[config.mk]
export PLATFORM = asap7
export DESIGN_NAME = stream_mac
export DESIGN_NICKNAME = d
export VERILOG_FILES = /design/src/rtl/stream_mac.sv
export SDC_FILE = /design/constraint.sdc
export NUM_CORES = 1
export LEC_CHECK = 0
export BUFFER_PORTS_ARGS = -buffer_cell BUFx2_ASAP7_75t_R
export CAP_MARGIN = 30
export CORE_AREA = 1.2 1.2 12.8 15.3
export CORNER = TC
export DETAILED_ROUTE_END_ITERATION = 10
export DIE_AREA = 0 0 14 16.5
export PLACE_DENSITY = 0.87
export SYNTH_ARGS = -nofsm -noshare
export SYNTH_HDL_FRONTEND = slang
export SYNTH_SLANG_ARGS = --single-unit
[constraint.sdc]
# times in ps, capacitances in fF
create_clock -name clk -period 2810 [get_ports clk]
set_input_delay 140.5 -clock clk [delete_from_list [all_inputs] [get_ports clk]]
set_output_delay 140.5 -clock clk [all_outputs]
set_load 1 [all_outputs]
[src/rtl/stream_mac.sv]
// Signed multiply-accumulate over K_LEN operand beats, one dot-product result per output beat.
// Optional: define STREAM_MAC_SATURATE_EN to clamp each accumulation step to the signed range.
module stream_mac #(
   parameter int A_WIDTH   = 8,
   parameter int B_WIDTH   = 8,
   parameter int ACC_WIDTH = 32,
   parameter int K_LEN     = 4,
   parameter int IN_WIDTH  = A_WIDTH + B_WIDTH
) (
   input  logic                 clk,
   input  logic                 reset,
   input  logic                 i_valid,
   output logic                 i_ready,
   input  logic [IN_WIDTH-1:0]  i_data,
   output logic                 o_valid,
   input  logic                 o_ready,
   output logic [ACC_WIDTH-1:0] o_data
);
   localparam int CNT_W   = (K_LEN > 1) ? $clog2(K_LEN) : 1;
   localparam int P_WIDTH = A_WIDTH + B_WIDTH;
   localparam logic [CNT_W-1:0] LAST_CNT = CNT_W'(K_LEN - 1);

   logic [CNT_W-1:0]            cnt_reg;
   logic [ACC_WIDTH-1:0]        acc_reg;
   logic                        o_valid_reg;
   logic [ACC_WIDTH-1:0]        o_data_reg;

   logic signed [A_WIDTH-1:0]   a_val;
   logic signed [B_WIDTH-1:0]   b_val;
   logic signed [P_WIDTH-1:0]   prod;
   logic signed [ACC_WIDTH-1:0] prod_ext;
   logic [ACC_WIDTH-1:0]        sum_wrap;
   logic [ACC_WIDTH-1:0]        sum_next;
   logic                        last_beat;
   logic                        accept;

   assign a_val    = i_data[P_WIDTH-1:B_WIDTH];
   assign b_val    = i_data[B_WIDTH-1:0];
   assign prod     = a_val * b_val;
   assign prod_ext = ACC_WIDTH'(prod);
   assign sum_wrap = acc_reg + prod_ext;

`ifdef STREAM_MAC_SATURATE_EN
   localparam logic [ACC_WIDTH-1:0] SAT_MAX = {1'b0, {(ACC_WIDTH-1){1'b1}}};
   localparam logic [ACC_WIDTH-1:0] SAT_MIN = {1'b1, {(ACC_WIDTH-1){1'b0}}};
   logic overflow;

   // Overflow only when both addends share a sign and the result flips it.
   assign overflow = (acc_reg[ACC_WIDTH-1] == prod_ext[ACC_WIDTH-1]) &&
                     (sum_wrap[ACC_WIDTH-1] != acc_reg[ACC_WIDTH-1]);
   assign sum_next = overflow ? (acc_reg[ACC_WIDTH-1] ? SAT_MIN : SAT_MAX) : sum_wrap;
`else
   assign sum_next = sum_wrap;
`endif

   assign last_beat = (cnt_reg == LAST_CNT);
   // Only the final beat waits for the output slot; o_ready enters only via that term.
   assign i_ready   = !last_beat || !o_valid_reg || o_ready;
   assign accept    = i_valid && i_ready;

   always_ff @(posedge clk) begin
      if (reset) begin
         cnt_reg     <= '0;
         acc_reg     <= '0;
         o_valid_reg <= 1'b0;
         o_data_reg  <= '0;
      end else begin
         if (o_valid_reg && o_ready) begin
            o_valid_reg <= 1'b0;
            o_data_reg  <= '0;
         end
         if (accept) begin
            if (last_beat) begin
               o_valid_reg <= 1'b1;
               o_data_reg  <= sum_next;
               acc_reg     <= '0;
               cnt_reg     <= '0;
            end else begin
               acc_reg <= sum_next;
               cnt_reg <= cnt_reg + 1'b1;
            end
         end
      end
   end

   assign o_valid = o_valid_reg;
   assign o_data  = o_data_reg;
endmodule
==> results_dict.tcl, run 1 <==
set metrics [dict create \
    outcome "complete, no violations" \
    final.min_clock_period_ps 1067 \
    syn_area_um2 105 \
    io_buffer_count 53 \
    required_ps 2867 \
    use_m3 0.241 \
    row_count 51 \
    max_slew.worst_pin.slew_ps 243 \
    leakage_nw 88.2 \
    hold_violations 0 \
    busiest_layer "M3" \
    grt_use_m4 0.0187 \
    globalplace.congestion 0.553 \
    path_cells "BUFx2 > XNOR2x1 > XNOR2x2 > NAND2x1 > FAx1 > FAx1 > INVx1 > FAx1 > XNOR2x2 > OR3x1 > OA211x2 > MAJx2 > OR5x1 > OA211x2 > NAND2x1 > AO32x1 > OA31x2 > AOI211x1 > AO21x1 > XNOR2x1 > AO32x1" \
    rsz0062_at_grt "false" \
    dieArea_um2 231 \
    pre_cts_ws_ps 1677 \
    setup_viol_count_final 0 \
    drc_errors 0 \
    ir_drop_mv 0.900 \
    layout_setup_ws_ps 1743 \
    grtUsageTotal 0.0996 \
    yosysTopAreaCell "DFFHQNx1" \
    cts_buffers 9 \
    dp.cells 962 \
    via_count 7063 \
    avgRoutedWirePerCell_um 1.87 \
    final_cell_mix "135 x INVx1, 115 x AND2x2, 73 x XNOR2x2, 67 x DFFHQNx1, 54 x BUFx2" \
    cp-start-kind "primary input" \
    clk-insertion-delay-late_ps 64 \
    core_area_um2 159 \
    intPower_mw 0.175 \
    viasPerCell 7.22 \
    yosys-top-cells-area "DFFHQNx1 19%, XNOR2x2 11%, AND2x2 9.6%" \
    synth_warnings 1 \
    fillers 806 \
    drive_gt1_frac 0.425 \
    area_growth_pct 4.10 \
    min_period_over_period 0.380 \
    cts_buffer_depth 2 \
    grt_max_degree 53 \
    cap_violations 0 \
    swShare 0.444 \
    sequentialPowerShare 0.152 \
    nNetsFinal 939 \
    final_cells 978 \
    synth_flop_cell "DFFHQNx1" \
    cts_tree "built" \
    grt_overflow 0 \
    dr_wl_m4_um 134 \
    crit_fanout 20 \
    synth_nets 931 \
    postRouteAntennaNets 0 \
    slowest_delay_ps 119 \
    routed_wl_um 1830 \
    cp.arrival_ps 1124 \
    final_common_cell "INVx1" \
    max_slew_margin 0.241 \
    hold_path_class "register to register" \
    powerDensity_nw_per_um2 2870 \
    hold-worst-slack_ps 52.6 \
    drv_slew 0 \
    hold_buffers 0 \
    drt-initial-drc-count 174 \
    die_w_um 14 \
    cts_num_sinks 67 \
    end_kind "register" \
    ioPinCount 54 \
    cts_root_buffer "BUFx4" \
    die_y_um 16.5 \
    worst_path_most_repeated_cell "FAx1" \
    skew_ps 4.14 \
    netlist.area_leader.share 0.186 \
    wl_m2_um 584 \
    ys_async_sr_fraction 0 \
    fin_tns_setup_ps 0 \
    start_util 0.660 \
    cts_setup_buffers 0 \
    cts_resized 0 \
    m3WireLength_um 1080 \
    grt_pass1_wl_um 3040 \
    htreeDepth 3 \
    power_frac_comb 0.780 \
    dr.pass1.iters 4 \
    synth.distinct_cells 43 \
    path_clk_slew_ps 22 \
    p_sw_mw 0.139 \
    fmax_mhz 938 \
    clkPwrFrac 0.068 \
    m2_usage 0.195 \
    dp_hpwl_um 1470 \
    diodes 0 \
    crit_slowest_cell "FAx1" \
    netlist_instances 863 \
    ys_seq_area_frac 0.186 \
    criticalPathCategory "primary input to register" \
    grt_pass1_vias 6617 \
    yosys_register_bits 67 \
    syn_area_per_cell_um2 0.122 \
]
-- worst paths after layout --
path                                start                     to  slack [ps]  cells past startpoint
setup reg to reg  acc_reg[0]$_SDFFE_PP0P_  o_data[26]$_SDFF_PP0_        2056                     22
hold / removal      o_data[27]$_SDFF_PP0_  o_data[27]$_SDFF_PP0_          53                      1
setup / recovery                i_data[3]  o_data[30]$_SDFF_PP0_        1743                     21
hold reg to reg     o_data[27]$_SDFF_PP0_  o_data[27]$_SDFF_PP0_          53                      1
-- power groups by stage --
| stage | logic (mW) | clock network (mW) | registers (mW) |
|---|---|---|---|
| 6_report | 0.245 | 0.0214 | 0.0476 |
| 4_1_cts | 0.245 | 0.0214 | 0.0475 |
| 5_1_grt | 0.254 | 0.0225 | 0.0480 |
| 3_5_place_dp | 0.244 | 0 | 0.0488 |
| 2_1_floorplan | 0.232 | 0 | 0.0444 |
| 3_3_place_gp | 0.242 | 0 | 0.0486 |
-- layer usage --
layer,vias up,part of all wire
M5,0,0.018
M6,0,0
M2,3927,0.32
M7,-,0
M3,339,0.59
M1,2753,-
M4,44,0.073
-- cells by family after synthesis --
kind of cell | count (synthesis) | share of synthesized area
compound gates | 168 | 0.215
xor+xnor | 95 | 0.146
fa+ha+maj | 75 | 0.127
buf+inv | 194 | 0.100
flops | 67 | 0.186
simple gates | 264 | 0.226
-- Yosys cell counts, types with 9 or more instances --
master,number
INVx1,135
AND2x2,115
XNOR2x2,73
DFFHQNx1,67
BUFx2,51
FAx1,48
OAI22x1,42
NAND2x1,40
NOR2x1,30
MAJx2,27
OR3x1,24
AO21x1,19
XOR2x2,18
AND4x1,15
OA21x2,15
OA211x2,13
AND3x1,12
OR2x2,12
AO32x1,11
OR4x1,11
AOI21x1,10
OA22x2,10
OAI21x1,9
-- critical path, delay by kind of cell --
| kind | cells | cell delay, ps |
|---|---|---|
| AOI/OAI and AO/OA | 7 | 280 |
| adders and majority gates | 4 | 294 |
| and+or+nand+nor | 4 | 199 |
| buffers and inverters | 2 | 49 |
| xor gates and xnor gates | 4 | 153 |
-- per-stage QoR --
| step | total power, mW | util | instance area, um2 |
|---|---|---|---|
| after CTS | 0.314 | 0.687 | 109 |
| final | 0.314 | 0.687 | 109 |
| after detailed placement | 0.293 | 0.676 | 107 |
| after floorplan | 0.277 | - | 105 |
| after global routing | 0.325 | 0.687 | 109 |
| after global placement | 0.291 | 0.676 | 107 |
-- cell type report --
cell class / instances / area (um2) / share of cell area
inverter: 135 / 5.90 / 0.0540
tap: 102 / 2.97 / 0.0272
timing repair buffer: 56 / 4.13 / 0.0377
clock buffer: 14 / 1.63 / 0.0149
clock inverter: 2 / 0.175 / 0.00160
sequential: 67 / 19.5 / 0.179
multi-input combinational: 602 / 75.0 / 0.686
No activity file was read; power rests on OpenSTA's default activity.
==> run 2: changes to the inputs <==
Settings changed: ABC_AREA set to 1, CORE_AREA 1.2 1.2 12.8 15.3 to 1.2 1.2 13.8 16.4, DIE_AREA 0 0 14 16.5 to 0 0 15 17.6, PLACE_DENSITY 0.87 to 0.83.
Clock period 2810 ps to 995 ps, I/O delays scaled along.
==> run 2 against run 1 <==
  * Setup slack lost 1600 ps
  * Area after synthesis grew 11%
  * Via count grew 12%
  * Count of clock-buffer cells in the layout is the same
  * Cell area grew 12%
  * Critical path depth grew 10
  * Clock power grew to 3.5 times the previous value
  * Hold slack lost 34 ps
  * Sequential cell count is the same
  * Critical endpoint is now o_data[26]$_SDFF_PP0_
  * Largest power group unchanged
  * Highest routed layer unchanged
==> results_dict.tcl, run 2 <==
set metrics [dict create \
    wl_m2_um 651 \
    synth_comb_area_leader "simple AND/OR/NAND/NOR gates" \
    io_buffer_count 53 \
    yosysTopAreaCell "DFFHQNx1" \
    synth_xor_area_frac 0.116 \
    intPower_mw 0.513 \
    cp.arrival_ps 914 \
    final.min_clock_period_ps 868 \
    clk-insertion-delay-late_ps 63 \
    pre_cts_ws_ps 68.3 \
    r2r_slack_ps 398 \
    reg2reg_depth 21 \
    use_m3 0.246 \
    crit_fanout 41 \
    criticalPathCategory "primary input to register" \
    syn_area_per_cell_um2 0.111 \
    cts_root_buffer "BUFx4" \
    synth_warnings 1 \
    synth_nets 1115 \
    skew_ps 4.98 \
    final_cells 1187 \
    hold_path_class "primary input to register" \
    yosys_register_bits 67 \
    htreeDepth 3 \
    area_growth_pct 5.57 \
    end_kind "register" \
    hold_violations 0 \
    crit_slowest_cell "FAx1" \
    outcome "complete, no violations" \
    r2r-end "acc_reg[24]$_SDFFE_PP0P_" \
    ir_drop_mv 3.16 \
    dp.cells 1172 \
    path_clk_slew_ps 23 \
    synthSimpleGateAreaFrac 0.290 \
    cts_resized 0 \
    leakage_nw 100 \
    grt_overflow 0 \
    start_util 0.626 \
    timing.rr.start "acc_reg[0]$_SDFFE_PP0P_" \
    nNetsFinal 1141 \
    startpoint "i_data[15]" \
    drv_slew 0 \
    fin_tns_setup_ps 0 \
    netlist_instances 1047 \
    ys_seq_area_frac 0.168 \
    hold_buffers 0 \
    sequentialPowerShare 0.110 \
    cts_num_sinks 67 \
    finalPower_mw 1.06 \
    min_to "acc_reg[30]$_SDFFE_PP0P_" \
    final_common_cell "INVx1" \
    busiest_layer "M3" \
    cts_tree "built" \
    hold_path_depth 3 \
    dr.pass1.iters 4 \
    avgRoutedWirePerCell_um 1.71 \
    max_slew_margin 0.179 \
    layout_setup_ws_ps 127 \
    min_period_over_period 0.873 \
    grt_use_m4 0.0167 \
    cts_buffers 9 \
    hold_start "i_valid" \
    slowest_delay_ps 87 \
    synth_flop_cell "DFFHQNx1" \
    synth.distinct_cells 33 \
    grt_max_degree 43 \
    final_cell_mix "194 x INVx1, 110 x AND2x2, 103 x NAND2x1, 81 x NOR2x1" \
    core_area_um2 186 \
    dp_hpwl_um 1710 \
    m2_usage 0.182 \
    clkPwrFrac 0.072 \
    synth_compound_area_frac 0.232 \
    dieArea_um2 264 \
    swShare 0.515 \
    cts_buffer_depth 2 \
    netlist.area_leader.share 0.168 \
    synthAdderAreaFrac 0.0897 \
    row_count 55 \
    syn_area_um2 116 \
    cts_setup_buffers 0 \
    power_frac_comb 0.818 \
    postRouteAntennaNets 0 \
    die_w_um 15 \
    drive_gt1_frac 0.297 \
    die_y_um 17.6 \
    rsz0062_at_grt "false" \
    required_ps 1041 \
    max_slew.worst_pin.slew_ps 263 \
    drc_errors 0 \
    synth_common_cells "194 x INVx1, 110 x AND2x2, 103 x NAND2x1, 81 x NOR2x1" \
    drt-initial-drc-count 120 \
    yosysMostFrequentCell "INVx1" \
    cap_violations 0 \
    ioPinCount 54 \
    grt_pass1_wl_um 3420 \
    powerDensity_nw_per_um2 8610 \
    yosys-top-cells-area "DFFHQNx1 17%, XOR2x2 10%, FAx1 8.4%" \
    p_sw_mw 0.545 \
    m3WireLength_um 1210 \
    fmax_mhz 1150 \
    via_count 7941 \
    setup_viol_count_final 0 \
    globalplace.congestion 0.576 \
    cp-start-kind "primary input" \
    grt_pass1_vias 7788 \
    grtUsageTotal 0.0978 \
    dr_wl_m4_um 112 \
    viasPerCell 6.69 \
    routed_wl_um 2030 \
    diodes 0 \
    ys_async_sr_fraction 0 \
]
run 2: cell types whose count changed in the layout (fill, tap and decap cells not counted), moves of 15 or more:
cell / before / now
OR3x1: 24 / 5
OAI22x1: 42 / 1
XOR2x2: 18 / 75
INVx1: 135 / 194
OAI21x1: 9 / 75
AO21x1: 19 / 55
NOR2x1: 30 / 81
MAJx2: 27 / 5
NAND2x1: 40 / 103
XNOR2x2: 73 / 8
AND4x1: 15 / 0
AOI21x1: 10 / 68
run 2: logic make-up (layout without fill, tap and decap cells):
family | Yosys count | in the layout
simple gates | 356 | 356
xor+xnor | 84 | 84
flops | 67 | 67
fa+ha+maj | 53 | 53
buf+inv | 241 | 271
compound gates | 246 | 246
run 2: power groups by stage:
stage	sequential [mW]	combinational (mW)	clock, mW
after floorplan	0.116	0.801	0
after global placement	0.120	0.857	0
after detailed placement	0.120	0.865	0
after CTS	0.116	0.867	0.0761
after global routing	0.117	0.907	0.0789
final	0.116	0.866	0.0758
run 2: worst max-delay path, delay by kind of cell:
kind / cells / cell delay [ps]
xor+xnor: 2 / 96
fa+ha+maj: 4 / 228
simple gates: 11 / 225
compound gates: 6 / 120
buf+inv: 8 / 181
run 2: worst max-delay path by stage:
stage / end / slack, ps / cells after the start
6_report: o_data[26]$_SDFF_PP0_ / 127 / 31
4_1_cts: o_data[26]$_SDFF_PP0_ / 132 / 31
5_1_grt: o_data[26]$_SDFF_PP0_ / 91 / 31
3_3_place_gp: o_data[26]$_SDFF_PP0_ / 85 / 31
3_5_place_dp: o_data[26]$_SDFF_PP0_ / 68 / 31
2_1_floorplan: acc_reg[26]$_SDFFE_PP0P_ / 156 / 30
run 2: final cells by class:
type | instances | area (um2)
Tap cell | 110 | 3.21
Multi-Input combinational cell | 739 | 84.7
Timing Repair Buffer | 56 | 4.30
Fill cell | 977 | 63.1
Clock buffer | 14 | 2.27
Clock inverter | 1 | 0.0729
Inverter | 200 | 8.89
Sequential cell | 67 | 19.5
run 2: metal layers:
layer	vias to the layer above	share of wire
M6	0	0
M4	58	0.055
M5	0	0.026
M1	3187	-
M7	-	0
M2	4408	0.32
M3	288	0.60
run 2: through the flow:
step	hold WS (ps)	util	instance area, um2
2_1_floorplan	65.7	-	116
3_3_place_gp	67.7	0.647	120
3_5_place_dp	69.4	0.648	121
4_1_cts	17.0	0.661	123
5_1_grt	15.8	0.661	123
6_report	18.7	0.661	123
